===== src/rtl/pudi_sync_fsm.sv =====
// pudi_sync_fsm
//   Registered 8b/10b code-group classifier and receive synchronization state
//   machine for the PCS synchronization path. Each accepted code-group is
//   classified as comma (K28.5), data, other special or invalid. That class
//   drives the loss-of-sync / comma-detect / acquire-sync / sync-acquired
//   state machine, which uses parametrised acquisition and loss thresholds.
//
//   Code-group bit order: pudi[9:0] = {a,b,c,d,e,i,f,g,h,j}, so 'a' is the MSB.
//
// Ports
//   clk              clock, rising edge
//   reset            synchronous active-high reset
//   pudi_valid       qualifies pudi; when low, no state, counter or rx_even change
//   pudi             received code-group
//   err_clr          clears err_count (wins over an increment)
//   code_sync_status 1 while in any sync-acquired level
//   rx_even          parity of the last accepted code-group (1 = even)
//   cg_out           registered copy of the last accepted pudi
//   cg_out_valid     previous-cycle pudi_valid
//   cg_is_comma      cg_out is K28.5 (either disparity)
//   cg_is_data       cg_out is a valid data code-group
//   cg_invalid       cg_out is outside the valid set
//   err_count        saturating count of invalid code-groups received in sync
module pudi_sync_fsm #(
    parameter int unsigned CG_WIDTH        = 10,
    parameter int unsigned COMMA_THRESH    = 3,
    parameter int unsigned GOOD_CGS_THRESH = 3,
    parameter int unsigned BAD_LIMIT       = 4,
    parameter int unsigned ERR_WIDTH       = 16
) (
    input  logic                 clk,
    input  logic                 reset,
    input  logic                 pudi_valid,
    input  logic [CG_WIDTH-1:0]  pudi,
    input  logic                 err_clr,
    output logic                 code_sync_status,
    output logic                 rx_even,
    output logic [CG_WIDTH-1:0]  cg_out,
    output logic                 cg_out_valid,
    output logic                 cg_is_comma,
    output logic                 cg_is_data,
    output logic                 cg_invalid,
    output logic [ERR_WIDTH-1:0] err_count
);

    localparam logic [1:0] StLos      = 2'd0;
    localparam logic [1:0] StCommaDet = 2'd1;
    localparam logic [1:0] StAcqSync  = 2'd2;
    localparam logic [1:0] StSyncAcq  = 2'd3;

    // good_cnt only ever holds 0..GOOD_CGS_THRESH-1; it clears on reaching the threshold.
    localparam int unsigned GoodW = (GOOD_CGS_THRESH > 1) ? $clog2(GOOD_CGS_THRESH) : 1;

    localparam logic [2:0]       CommaThr  = 3'(COMMA_THRESH);
    localparam logic [2:0]       BadMax    = 3'(BAD_LIMIT - 1);
    localparam logic [GoodW-1:0] GoodThrM1 = GoodW'(GOOD_CGS_THRESH - 1);
    localparam logic [ERR_WIDTH-1:0] ErrOne = {{(ERR_WIDTH-1){1'b0}}, 1'b1};

    logic [1:0]           state_q, state_d;
    logic [2:0]           comma_cnt_q, comma_cnt_d;
    logic [2:0]           bad_lvl_q, bad_lvl_d;
    logic [GoodW-1:0]     good_cnt_q, good_cnt_d;
    logic                 rx_even_q, rx_even_d;
    logic [CG_WIDTH-1:0]  cg_q;
    logic                 cg_valid_q;
    logic                 comma_q, data_q, invalid_q;
    logic [ERR_WIDTH-1:0] err_q;

    logic in_comma, in_data, in_special, in_invalid;
    logic cgbad;

    // Classification of the incoming code-group, both running disparities.
    always_comb begin
        in_comma   = 1'b0;
        in_data    = 1'b0;
        in_special = 1'b0;
        case (pudi)
            10'b001111_1010, 10'b110000_0101: in_comma = 1'b1; // K28.5
            10'b111010_1000, 10'b000101_0111,                  // K23.7
            10'b110110_1000, 10'b001001_0111,                  // K27.7
            10'b101110_1000, 10'b010001_0111: in_special = 1'b1; // K29.7
            10'b101001_0110,                                   // D5.6
            10'b011011_0101, 10'b100100_0101,                  // D16.2
            10'b100111_0100, 10'b011000_1011,                  // D0.0
            10'b011101_0100, 10'b100010_1011,                  // D1.0
            10'b101101_0100, 10'b010010_1011,                  // D2.0
            10'b101101_0101, 10'b010010_0101,                  // D2.2
            10'b101010_1010,                                   // D21.5
            10'b110100_1100, 10'b110100_0011,                  // D11.3
            10'b111010_1001, 10'b000101_1001,                  // D23.1
            10'b111000_1101, 10'b000111_0010,                  // D7.4
            10'b001101_1010,                                   // D12.5
            10'b001110_1010,                                   // D28.5
            10'b110001_0110,                                   // D3.6
            10'b111001_0110, 10'b000110_0110,                  // D8.6
            10'b110010_0101,                                   // D19.2
            10'b110011_0011, 10'b001100_1100,                  // D24.3
            10'b101011_1001, 10'b010100_1001,                  // D31.1
            10'b010101_1001,                                   // D10.1
            10'b101110_0011, 10'b010001_1100,                  // D29.3
            10'b110101_0110, 10'b001010_0110: in_data = 1'b1;  // D4.6
            default: ;
        endcase
        in_invalid = ~(in_comma | in_data | in_special);
    end

    // A comma landing on an even position is misaligned and counts as bad.
    assign cgbad = in_invalid | (in_comma & rx_even_q);

    always_comb begin
        state_d     = state_q;
        comma_cnt_d = comma_cnt_q;
        bad_lvl_d   = bad_lvl_q;
        good_cnt_d  = good_cnt_q;
        rx_even_d   = rx_even_q;
        if (pudi_valid) begin
            rx_even_d = ~rx_even_q;
            case (state_q)
                StLos: begin
                    if (in_comma) begin
                        state_d     = StCommaDet;
                        comma_cnt_d = comma_cnt_q + 3'd1;
                        rx_even_d   = 1'b1;
                    end
                end
                StCommaDet: begin
                    if (in_data) begin
                        if (comma_cnt_q == CommaThr) begin
                            state_d    = StSyncAcq;
                            bad_lvl_d  = 3'd0;
                            good_cnt_d = '0;
                        end else begin
                            state_d = StAcqSync;
                        end
                    end else begin
                        state_d     = StLos;
                        comma_cnt_d = 3'd0;
                    end
                end
                StAcqSync: begin
                    if (in_comma && !rx_even_q) begin
                        state_d     = StCommaDet;
                        comma_cnt_d = comma_cnt_q + 3'd1;
                        rx_even_d   = 1'b1;
                    end else if (cgbad) begin
                        state_d     = StLos;
                        comma_cnt_d = 3'd0;
                    end
                end
                default: begin // StSyncAcq
                    if (cgbad) begin
                        good_cnt_d = '0;
                        if (bad_lvl_q == BadMax) begin
                            state_d     = StLos;
                            comma_cnt_d = 3'd0;
                            bad_lvl_d   = 3'd0;
                        end else begin
                            bad_lvl_d = bad_lvl_q + 3'd1;
                        end
                    end else if (bad_lvl_q != 3'd0) begin
                        if (good_cnt_q == GoodThrM1) begin
                            bad_lvl_d  = bad_lvl_q - 3'd1;
                            good_cnt_d = '0;
                        end else begin
                            good_cnt_d = good_cnt_q + GoodW'(1);
                        end
                    end
                end
            endcase
        end
    end

    always_ff @(posedge clk) begin
        if (reset) begin
            state_q     <= StLos;
            comma_cnt_q <= 3'd0;
            bad_lvl_q   <= 3'd0;
            good_cnt_q  <= '0;
            rx_even_q   <= 1'b0;
            cg_q        <= '0;
            cg_valid_q  <= 1'b0;
            comma_q     <= 1'b0;
            data_q      <= 1'b0;
            invalid_q   <= 1'b0;
            err_q       <= '0;
        end else begin
            state_q     <= state_d;
            comma_cnt_q <= comma_cnt_d;
            bad_lvl_q   <= bad_lvl_d;
            good_cnt_q  <= good_cnt_d;
            rx_even_q   <= rx_even_d;
            cg_valid_q  <= pudi_valid;
            if (pudi_valid) begin
                cg_q      <= pudi;
                comma_q   <= in_comma;
                data_q    <= in_data;
                invalid_q <= in_invalid;
            end
            if (err_clr) begin
                err_q <= '0;
            end else if (pudi_valid && in_invalid && (state_q == StSyncAcq) && (err_q != '1)) begin
                err_q <= err_q + ErrOne;
            end
        end
    end

    assign code_sync_status = (state_q == StSyncAcq);
    assign rx_even          = rx_even_q;
    assign cg_out           = cg_q;
    assign cg_out_valid     = cg_valid_q;
    assign cg_is_comma      = comma_q;
    assign cg_is_data       = data_q;
    assign cg_invalid       = invalid_q;
    assign err_count        = err_q;

endmodule

===== config.mk =====
export PLATFORM = asap7
export DESIGN_NAME = pudi_sync_fsm
export DESIGN_NICKNAME = d
export VERILOG_FILES = /design/src/rtl/pudi_sync_fsm.sv
export SDC_FILE = /design/constraint.sdc
export NUM_CORES = 1
export LEC_CHECK = 0
export BUFFER_PORTS_ARGS = -buffer_cell BUFx2_ASAP7_75t_R
export CAP_MARGIN = 5
export CORE_ASPECT_RATIO = 2
export CORE_MARGIN = 0.5
export CORE_UTILIZATION = 53
export CORNER = BC
export DETAILED_ROUTE_END_ITERATION = 10
export GPL_ROUTABILITY_DRIVEN = 0
export PLACE_DENSITY_LB_ADDON = 0.08
export SLEW_MARGIN = 25
export SYNTH_ARGS = -nofsm -noshare
export SYNTH_HDL_FRONTEND = slang
export SYNTH_SLANG_ARGS = --single-unit

===== constraint.sdc =====
# times in ps, capacitances in fF
create_clock -name clk -period 320 [get_ports clk]
set_clock_uncertainty 20 [all_clocks]
set_input_delay 96 -clock clk [delete_from_list [all_inputs] [get_ports clk]]
set_output_delay 96 -clock clk [all_outputs]
set_load 5 [all_outputs]

== After elaboration in Yosys (flattened, before gate mapping) ==
Index checks and enable logic that the tools add are counted.
Word-level totals
  output and inout port bits: 32
  logic and storage cells: 130
  bits in registers: 41
  input port bits: 14
Operators by class
  $add $sub $neg: 5
  eq/ne operators: 53
  reduce and logical (&&, ||, !) cells: 20
  mux-type cells: 34
  bitwise operators: 7
Operators with widths (number)
  == test 10 bit (second input constant): 22
  == test 10 x 9 -> 1 bit (second input constant): 9
  == test 10 x 8 -> 1 bit (second input constant): 6
  == test 10 x 7 -> 1 bit (second input constant): 4
  two-way mux 3 bit: 12
  OR reduction 33 bit: 1
  two-way mux 2 bit: 11
  adder 16 x 1 -> 16 bit (second input constant): 1
  != test 16 bit (second input constant): 1
  AND reduction 6 bit: 2
  AND reduction 5 bit: 2
  case mux 3 bit (3 select lines): 1
  nonzero test 3 bit: 3
  != test 2 bit (second input constant): 4
  nonzero test 4 bit: 2
  adder 3 x 1 -> 3 bit (second input constant): 2
  == test 2 bit (second input constant): 3
  == test 3 x 2 -> 1 bit (second input constant): 2
  two-way mux 1 bit: 6
  case mux 2 bit (3 select lines): 1
  case mux 3 bit (2 select lines): 1
  OR reduction 2 bit: 3
  OR reduction 6 bit: 1
  logical AND 1 bit: 4
  other kinds (11): 15

== Longest topological paths before layout ==
Gate-level depths: netlist (run 1).
  depth in word-level cells: 10
  gate-level depth with buffers: 11

== Worst setup path before layout (run 1) ==
OpenSTA, ideal clock, no wires.
  path kind: input-to-reg
  start: input pudi[7]
  end: register bad_lvl_q[1]
  stages on the path: 11
  arrival: 326.3 ps
  required time: 284.7 ps
  slack: -41.6 ps
  cells stage by stage: BUFx6f > AND2x2 > AND5x1 > AND2x2 > OA221x2 > OR4x1 > OA22x2 > BUFx6f > XNOR2x2 > AND4x1 > AO221x2
On the way
  cells in the longest elaborated chain, start to end: 9
  elaborated cells on any way between the ends: 58
Ends and longest elaborated chain
  from (decl): line 34  | input logic [CG_WIDTH-1:0] pudi,
  == test 10 bit, or another cell as far along: line 77  | case (pudi)
  OR reduction 33 bit / OR reduction 2 bit (equally long branches): line 77
  two-way mux 1 bit: line 77
  OR 1 bit (2 in series): line 104  | in_invalid = ~(in_comma | in_data | in_special);
  inverter 1 bit: line 104
  OR 1 bit: line 108  | assign cgbad = in_invalid | (in_comma & rx_even_q);
  nonzero test 3 bit (no line) / two-way mux 3 bit (equally long branches)
  AND reduction 6 bit (no line) / case mux 3 bit (2 select lines) (equally long branches)
  to (signal assigned): line 189  | bad_lvl_q <= bad_lvl_d;
  to (decl): line 61  | logic [2:0] bad_lvl_q, bad_lvl_d;
Several ways; a longest one is shown, not always the timed one.
A chain may end at the register's enable or synchronous reset.

== Final worst setup path (run 1) ==
  start: input pudi[0]
  end: register bad_lvl_q[1]
Same word-level chain as after synthesis.

==> results of run 1 <==
report_power, final:
| group | leakage [nW] | total [W] | internal, W | switching, W |
|---|---|---|---|---|
| logic | 30.8 | 0.000105 | 0.0000502 | 0.0000549 |
| registers | 6.69 | 0.000201 | 0.000198 | 0.00000301 |
| clock network | 0.554 | 0.000117 | 0.0000458 | 0.0000707 |
| total | 38.1 | 0.000423 | 0.000294 | 0.000129 |
registers in the layout, indices dropped and copies added, names as in the netlist:
register,cells
state_q,2
cg_invalid,1
cg_is_data,1
cg_out,10
good_cnt_q,2
cg_out_valid,1
rx_even,1
comma_cnt_q,3
bad_lvl_q,3
cg_is_comma,1
err_count,16
cells in the final DEF, fill, tap and decap left out, drive strengths merged, types with 5 or more instances in the layout:
cell type / n
INV: 56
NAND2: 28
NOR3: 7
AND3: 23
NOR2: 12
AND2: 28
AOI21: 7
NAND3: 5
OA211: 16
AO32: 9
OR2: 6
AND4: 17
BUF: 125
DFFHQN: 41
OR3: 12
OR5: 5
OA21: 8
AO21: 12
XNOR2: 10
AND5: 5
OAI21: 5
OR4: 9
kinds of logic after synthesis:
| kind of cell | share of synthesized area [%] |
|---|---|
| AOI/OAI and AO/OA | 19.9 |
| and+or+nand+nor | 36.0 |
| xor gates and xnor gates | 4.86 |
| buffers and inverters | 11.3 |
| DFF | 27.9 |
layout make-up:
class	count	area share [%]
multi-input combinational	241	48.5
inverter	54	4.59
sequential	41	21.6
timing repair buffer	119	19.0
clock inverter	2	0.317
clock buffer	6	1.06
tap	92	4.86
critical path, stage by stage:
cell and delay [ps]:
BUFx2 16, BUFx6f 16, XNOR2x2 21, OR3x1 13, OAI21x1 9, OA221x2 26
OR4x1 28, OA22x2 24, BUFx6f 16, AOI22x1 18, AND4x1 24, AO221x2 23
routing by layer:
| metal | up-vias | GRT usage, % |
|---|---|---|
| M6 | 0 | 0 |
| M7 | - | 0 |
| M5 | 0 | 8.06 |
| M1 | 1455 | - |
| M3 | 173 | 30.1 |
| M2 | 1904 | 19.8 |
| M4 | 64 | 1.61 |
worst max-delay path by stage:
| stage | startpoint | endpoint | slack, ps | cells past startpoint |
|---|---|---|---|---|
| after CTS | pudi[6] | err_count[9] | -2 | 12 |
| after floorplan | pudi[7] | bad_lvl_q[1] | -39 | 11 |
| after global placement | pudi[7] | bad_lvl_q[1] | -62 | 11 |
| after detailed placement | pudi[7] | bad_lvl_q[1] | -64 | 11 |
| final | pudi[0] | bad_lvl_q[1] | 2 | 12 |
| after global routing | pudi[0] | bad_lvl_q[1] | 0.004 | 12 |
per-stage QoR:
step / util [%] / TNS (ps)
2_1_floorplan: - / -506
3_3_place_gp: 68.5 / -1194
3_5_place_dp: 68.5 / -1217
4_1_cts: 69.9 / -5.34
5_1_grt: 70.4 / 0
6_report: 70.4 / 0
Yosys cell counts (all sizes together):
cell / number
OA221: 1
OAI22: 1
BUF: 23
OA31: 1
OR4: 9
AOI21: 7
AND5: 5
AO31: 1
OR2: 6
AND4: 17
AO221: 2
OA211: 16
NAND2: 28
NAND3: 5
INV: 54
XNOR2: 10
XOR2: 3
AND3: 23
OAI21: 5
NOR3: 7
AO211: 1
NOR2: 12
DFFHQN: 41
OA22: 1
AOI211: 1
AND2: 28
AOI22: 1
AO32: 9
OA21: 8
AO21: 12
AO22: 4
OR3: 12
OR5: 5
timing repair:
action / 4_1_cts / 5_1_grt
setup endpoints to repair: 11 / 10
gates cloned: 0 / 0
hold buffers: 0 / 0
setup buffers: 2 / 1
pin swaps: 3 / 4
gates resized for setup: 6 / 6
==> results by group, run 1 <==
Run status
  – Outcome: complete, no violations

Worst setup path
  – Crit path launch type: input port
  – CP arrival: 333 ps
  – Critical path required time: 335 ps
  – RR Startpoint: err_count[4]
  – CP Class: in -> reg
  – Worst-case reg-to-reg path depth: 10
  – Worst Setup End Kind: flop
  – FF-to-FF setup slack: 11 ps
  – Worst reg2reg path endpoint: err_count[14]
  – CP Max Fanout: 8

Logic synthesis
  – YS warnings: 1
  – Synth Register Bits: 41
  – Sequential element share of the synthesized area: 27.9%
  – Syn Inst Count: 359
  – Mapped Area: 42.9 um^2
  – Unique masters post-synth: 42
  – Post-synth top area share: 27.9%
  – Synth area leaders: DFFHQNx1 28%, AND2x2 5.7%, NAND2x1 5.7%
  – Synthesized Nets: 373
  – Dominant cell type by area after synthesis: DFFHQNx1
  – Post-Syn Area per Cell: 0.119 um^2

Routing
  – M3 Wirelength: 570 um
  – Drt wl/cell: 1.74 um
  – DRT iter0 DRCs: 49
  – Antenna Violating Nets Remaining: 0
  – DRC violations left: 0
  – M4 wire length: 42 um
  – Pre-antenna DRT Iters: 3
  – WL final: 968 um
  – DRT M2 WL: 275 um
  – Max Used Layer: M5
  – DR vias/cell: 6.48
  – Via count: 3,596

Power and ir drop
  – Overall Power: 0.000423 W
  – Max VDD drop: 0.00306 V
  – P_leak: 38.1 nW
  – Pwr/cell area: 7660 mW/mm^2

GRT
  – Overflow after GRT: 0
  – Gr usage total: 12.6%
  – Vias in the first global route: 3,616
  – First-pass GRT wire length: 1.56 mm
  – Largest net degree at the start of global routing: 19

Hold path
  – Hold Path End: comma_cnt_q[2]
  – Hold depth: 1
  – Hold Path Origin: comma_cnt_q[2]
  – Hold crit path type: reg -> reg

Cells and area
  – Footprint of the multi-input gates: 26.8 um^2
  – Final std cells w/o fill: 555
  – Seq. cell area: 12.0 um^2
  – Nets@finish: 476
  – Antenna cells: 0
  – Fill count: 468
  – Final non-filler cell area: 55.2 um^2
  – Share of cells above drive strength 1: 47.9%
  – Area growth from synthesis to layout: 28.9%

Place
  – HPWL Detailed: 817 um
  – Dpl ws: -64.1 ps
  – PortBufs: 45
  – Placed Cells: 544
  – Area after DPL: 53.8 um^2

STA
  – Final worst-path cycle share: 99.5%
  – Final worst slack: 1.76 ps
  – Worst Hold Slack: 22.0 ps
  – Actual slew at the worst max-slew pin: 76.6 ps
  – Final Critical Period: 318 ps
  – RSZ-0062 raised after global routing: no
  – Slew Limit Headroom: 76.1%
  – Setup Viol. Count Final: 0
  – Fmax achieved: 3140 MHz
  – Final Max Slew Viols: 0
  – Final Hold Viols: 0

Clock tree
  – Root buffer cell: BUFx4
  – CTS clk-pin slew, worst paths: 19 ps
  – Total CTS buffers: 5
  – CTS tree: done
  – Clock net sink count: 41
  – H-tree levels: 2
  – Bufs on Longest Clock Path: 2
  – Clock latency on the worst-skew pair: 43 ps

Die
  – Die span in y: 13.7 um
  – Die Wd: 7.36 um
  – Core area: 78.5 um^2
  – Initial Util: 54.6%
  – Num ports: 46
  – FP Rows: 46
  – Die Area: 101 um^2

Job
  – Max-cap violations: 0
Power figures use the tool's default switching activity.
==> run 2, diff against run 1 <==
SETUP_SLACK_MARGIN = 15.0   (was default)
==> run 2 against run 1 <==
Cell count up 1.4%. Die area unchanged. Routed wire length is 4.4% higher. Via count up 0.31%. Largest power group unchanged. Sequential power about the same. Non-clock buffer count rose by 8. Sequential share of layout area shrank 1.0 points.
==> results by group, run 2 (synthesis gave the netlist of run 1 again) <==
Run status
  – Outcome: complete, no violations

Cells and area
  – Antenna cells: 0 (unchanged)
  – Final std cells w/o fill: 563 (+1.4%)
  – Max reg flops: 16 (unchanged)
  – Nets@finish: 484 (+1.7%)
  – Commonest non-fill, non-tap cell in the layout: BUFx3
  – Share of cells above drive strength 1: 50.5% (+2.6 points)
  – Most frequent cells in the layout: 65 x BUFx3, 44 x INVx1, 41 x DFFHQNx1
  – Area growth from synthesis to layout: 35.4%
  – Final non-filler cell area: 58.0 um^2 (+5.1%)
  – Fill count: 438 (-6.4%)

Routing
  – Drt wl/cell: 1.80 um (+3.0%)
  – DRC violations left: 0 (unchanged)
  – DR vias/cell: 6.41 (-1.1%)
  – DRT iter0 DRCs: 43 (-12%)
  – Via count: 3,607 (+0.31%)
  – Pre-antenna DRT Iters: 2 (-1)
  – Antenna Violating Nets Remaining: 0 (unchanged)
  – WL final: 1.01 mm (+4.4%)

STA
  – RSZ-0062 raised after global routing: yes
  – Post-Route Setup TNS: 0 ps (unchanged)
  – Setup Viol. Count Final: 0 (unchanged)
  – Final worst-path cycle share: 97.1% (-2.4 points)
  – Worst Hold Slack: 22.0 ps (-0.0231 ps)
  – Final Hold Viols: 0 (unchanged)
  – Final Max Slew Viols: 0 (unchanged)
  – Final Critical Period: 311 ps (-7.58 ps)
  – Slew Limit Headroom: 76.0% (about the same)
  – Actual slew at the worst max-slew pin: 76.8 ps (+0.143 ps)
  – Fmax achieved: 3220 MHz (+2.4%)

Die
  – Initial Util: 54.6% (unchanged)
  – Core area: 78.5 um^2 (unchanged)
  – Die Wd: 7.36 um (unchanged)
  – Die Area: 101 um^2 (unchanged)
  – Die span in y: 13.7 um (unchanged)
  – Num ports: 46 (unchanged)
  – FP Rows: 46 (unchanged)

Hold path
  – Hold crit path type: reg -> reg

Clock tree
  – # hold bufs at CTS: 0 (unchanged)
  – Total CTS buffers: 5 (unchanged)
  – CTS clk-pin slew, worst paths: 19 ps (about the same)
  – Bufs on Longest Clock Path: 2 (unchanged)
  – CTS tree: done
  – Root buffer cell: BUFx4
  – H-tree levels: 2 (unchanged)
  – Clock net sink count: 41 (unchanged)
  – Clock latency on the worst-skew pair: 43 ps (about the same)

GRT
  – Largest net degree at the start of global routing: 19 (unchanged)
  – Overflow after GRT: 0 (unchanged)
  – Vias in the first global route: 3,601 (-0.41%)
  – First-pass GRT wire length: 1.57 mm (+0.83%)
  – Gr usage total: 12.7% (+0.15 points)

Worst setup path
  – Max stage delay on crit path: 30 ps (+2 ps)
  – Crit-path cells: BUFx12f -> BUFx12f -> BUFx6f -> NAND2x2 -> OR3x1 -> NAND2x1 -> AO32x1 -> OR4x1 -> OA22x2 -> BUFx6f -> AOI22x1 -> AND4x1 -> AO221x2
  – Critical path's slowest cell: OR4x1
  – CP Class: in -> reg
  – CP Max Fanout: 8 (unchanged)
  – CP arrival: 326 ps (-8 ps)
  – CP delay by family, top: compound AO/OA/AOI/OAI gates
  – Buffers & Inverters on Critical Path: 4 (+1)
  – Worst Setup End Kind: flop
  – Crit path launch type: input port
  – Critical path required time: 335 ps (about the same)

Power and ir drop
  – Max VDD drop: 0.00289 V (-5.8%)
  – Pwr/cell area: 7500 mW/mm^2 (-2.0%)
  – P_leak: 40.9 nW (+7.4%)

Place
  – Area after DPL: 53.8 um^2 (unchanged)
  – HPWL Detailed: 817 um (unchanged)
  – Placed Cells: 544 (unchanged)
  – PortBufs: 45 (unchanged)

Job
  – Max-cap violations: 0 (unchanged)
## run 2: cell count changes in the layout (fill, tap and decap cells not counted), moves of 3 or more
cell     before  now
BUFx6f       11   20
BUFx2        40   36
BUFx12f       0    4
BUFx3        68   65
## run 2: what timing repair did
action | 4_1_cts | 5_1_grt
endpoints found under the setup margin | 21 | 11
setup buffers | 5 | 6
resized for setup | 43 | 15
pin swaps | 22 | 20
## run 2: layout make-up
type / count / area, um^2 / share of cell area [%]
well taps: 92 / 2.68 / 4.62
multi-input cells: 241 / 27.5 / 47.3
flip-flops and latches: 41 / 12.0 / 20.6
clock inverters: 2 / 0.175 / 0.301
clock buffers: 6 / 0.583 / 1.00
repair buffers: 127 / 12.6 / 21.6
inverters: 54 / 2.61 / 4.50
## run 2: report_power, final
part           total, W  internal (W)  switching (W)
clock          0.000117     0.0000459      0.0000712
sequential     0.000201      0.000198     0.00000303
combinational  0.000117     0.0000593      0.0000577
## run 2: worst register-to-register path: stages (launching register included)
cell and delay (ps):
DFFHQNx1 41, OR5x1 37, OR3x1 25, OR4x1 27, OR4x1 31, NAND3x1 18
NOR3x2 19, BUFx6f 20, AND3x4 23, XNOR2x2 20, AND2x2 14
## run 2: metrics by stage
step                util, %  worst slack [ps]  power, W
floorplan                 -             -39.4  0.000283
global placement       68.5             -62.0  0.000311
detailed placement     68.5             -64.1  0.000311
CTS                    72.2              13.9  0.000429
global route           74.0              6.61  0.000445
finish                 74.0              9.33  0.000435
## run 2: worst paths after layout
check / from / cells past startpoint / slack (ps) / end
setup / recovery: pudi[9] / 13 / 9 / bad_lvl_q[1]
hold reg to reg: comma_cnt_q[2] / 1 / 22 / comma_cnt_q[2]
hold / removal: comma_cnt_q[2] / 1 / 22 / comma_cnt_q[2]
setup reg to reg: err_count[3] / 10 / 19 / err_count[11]
## run 2: layer usage
metal	up-vias	wire [um]	global-route usage (%)
M2	1890	286	20.1
M1	1470	-	-
M5	0	73	7.32
M3	184	602	31.1
M7	-	0	0
M6	0	0	0
M4	63	48	1.48
==> run 3, diff against run 2 <==
REMOVE_ABC_BUFFERS = 1   (was default)
SKIP_CTS_REPAIR_TIMING = 1   (was default)
SLEW_MARGIN = default   (was 25)
==> run 3 against run 2 <==
Combinational power is 4% lower. Utilization is 0.67 points higher. Highest routed layer unchanged. Critical path type unchanged. Register-to-register slack worse by 10 ps. Clock power is 63% higher. Largest cell class unchanged. Worst hold slack better by 1.4 ps. Die area stayed put. Via count is 1.3% higher. Sequential power hardly changed. Critical path depth is 2 lower.
==> results by group, run 3 (synthesis gave the netlist of run 1 again) <==
Run status
  – Outcome: complete, no violations

Cells and area
  – Most frequent cells in the layout: 74 x BUFx3, 46 x INVx1, 41 x DFFHQNx1
  – Share of cells above drive strength 1: 50.9% (+0.42 points)
  – Nets@finish: 488 (+0.83%)
  – Fill count: 418 (-4.6%)
  – Antenna cells: 0 (unchanged)
  – Max reg flops: 16 (unchanged)
  – Area growth from synthesis to layout: 36.6%
  – Final core occ: 74.6% (+0.67 points)
  – Final non-filler cell area: 58.6 um^2 (+0.90%)
  – Commonest non-fill, non-tap cell in the layout: BUFx3

Routing
  – Via count: 3,653 (+1.3%)
  – WL final: 1.01 mm (-0.20%)
  – DR vias/cell: 6.44 (+0.56%)
  – DRT iter0 DRCs: 74 (+72%)
  – DRC violations left: 0 (unchanged)
  – Drt wl/cell: 1.78 um (-0.90%)
  – Pre-antenna DRT Iters: 3 (+1)
  – Antenna Violating Nets Remaining: 0 (unchanged)

Worst setup path
  – Buffers & Inverters on Critical Path: 2 (-2)
  – CP delay by family, top: compound AO/OA/AOI/OAI gates
  – CP arrival: 342 ps (+16 ps)
  – CP Max Fanout: 9 (+1)
  – Crit-path cells: BUFx12f -> NOR2x2 -> AND3x4 -> AO32x1 -> AO32x1 -> OR4x1 -> OA22x2 -> BUFx6f -> AO22x2 -> OR3x1 -> AO221x2
  – Max stage delay on crit path: 35 ps (+5 ps)
  – Critical path required time: 342 ps (+7 ps)
  – CP Class: in -> reg
  – Crit path launch type: input port
  – Worst Setup End Kind: flop
  – Most used cell, CP: AO32x1
  – Critical path's slowest cell: OR4x1

STA
  – Fmax achieved: 3130 MHz (-2.8%)
  – Final Max Slew Viols: 0 (unchanged)
  – RSZ-0062 raised after global routing: yes
  – Post-Route Setup TNS: 0 ps (unchanged)
  – Actual slew at the worst max-slew pin: 111 ps (+34.4 ps)
  – Final worst-path cycle share: 99.9% (+2.8 points)
  – Final worst slack: 0.252 ps (-9.08 ps)
  – Final Hold Viols: 0 (unchanged)
  – Final Critical Period: 320 ps (+9.08 ps)
  – Slew Limit Headroom: 65.2% (-11 points)
  – Setup Viol. Count Final: 0 (unchanged)

Power and ir drop
  – P_leak: 41.9 nW (+2.3%)
  – Max VDD drop: 0.00282 V (-2.3%)
  – Pwr/cell area: 8610 mW/mm^2 (+15%)

Clock tree
  – Bufs on Longest Clock Path: 2 (unchanged)
  – Root buffer cell: BUFx4
  – Clock net sink count: 41 (unchanged)
  – CTS tree: done
  – Clock latency on the worst-skew pair: 43 ps (about the same)
  – Total CTS buffers: 5 (unchanged)
  – CTS clk-pin slew, worst paths: 19 ps (about the same)
  – H-tree levels: 2 (unchanged)

Die
  – Num ports: 46 (unchanged)
  – Die Wd: 7.36 um (unchanged)
  – Initial Util: 54.6% (unchanged)
  – Core area: 78.5 um^2 (unchanged)
  – Die span in y: 13.7 um (unchanged)
  – Die Area: 101 um^2 (unchanged)
  – FP Rows: 46 (unchanged)

Place
  – HPWL Detailed: 769 um (-5.9%)
  – Dpl ws: -61.4 ps (+2.72 ps)
  – Area after DPL: 52.8 um^2 (-1.9%)
  – PortBufs: 45 (unchanged)

Job
  – Max-cap violations: 0 (unchanged)

GRT
  – Gr usage total: 12.0% (-0.69 points)
  – First-pass GRT wire length: 1.51 mm (-3.9%)
  – Largest net degree at the start of global routing: 23 (+4)
  – Overflow after GRT: 0 (unchanged)
  – Vias in the first global route: 3,470 (-3.6%)

Hold path
  – Hold crit path type: reg -> reg
-- run 3: report_power, final --
group	switching, W	leakage [nW]	internal, W
Combinational	0.0000560	33.9	0.0000559
Clock	0.0000701	1.29	0.000121
Sequential	0.00000314	6.69	0.000198
-- run 3: path summary, 6_finish.rpt --
check                           slack (ps)             end            from  cells past startpoint
worst max-delay path                   0.3    bad_lvl_q[1]         pudi[7]                     11
worst min-delay path                    23  comma_cnt_q[2]  comma_cnt_q[2]                      1
worst max register to register           9   err_count[14]    err_count[3]                     11
worst min register to register          23  comma_cnt_q[2]  comma_cnt_q[2]                      1
-- run 3: layout make-up --
type	instances	area (um^2)	share of cell area, %
multi-input cells	241	27.7	47.2
flip-flops and latches	41	12.0	20.4
clock buffers	8	1.41	2.41
repair buffers	130	12.3	20.9
well taps	92	2.68	4.58
repair inverters	1	0.0437	0.0747
inverters	54	2.54	4.33
-- run 3: through the flow --
| step | hold slack [ps] | instances | total power [W] |
|---|---|---|---|
| after floorplan | 19.4 | 336 | 0.000263 |
| final | 23.3 | 567 | 0.000504 |
| after CTS | 23.3 | 550 | 0.000492 |
| after detailed placement | 23.1 | 542 | 0.000307 |
| after global placement | 22.2 | 542 | 0.000306 |
| after global routing | 24.5 | 567 | 0.000515 |
-- run 3: per-layer routing --
metal	share of wire, %	GRT usage [%]	up-vias	wire length, um
M5	4.9	5.25	0	49
M6	0	0	0	0
M3	62	30.0	184	621
M4	4.7	2.05	51	47
M1	-	-	1477	-
M7	0	0	-	0
M2	29	19.2	1941	290
-- run 3: worst reg2reg max path, stage by stage (launching register included) --
cell	delay, ps
DFFHQNx1	40
OR5x1	36
OR3x1	26
OR4x1	32
OR4x1	31
NAND3x1	13
NOR3x1	21
BUFx6f	19
BUFx6f	16
NAND3x2	15
XNOR2x2	23
AND2x2	14
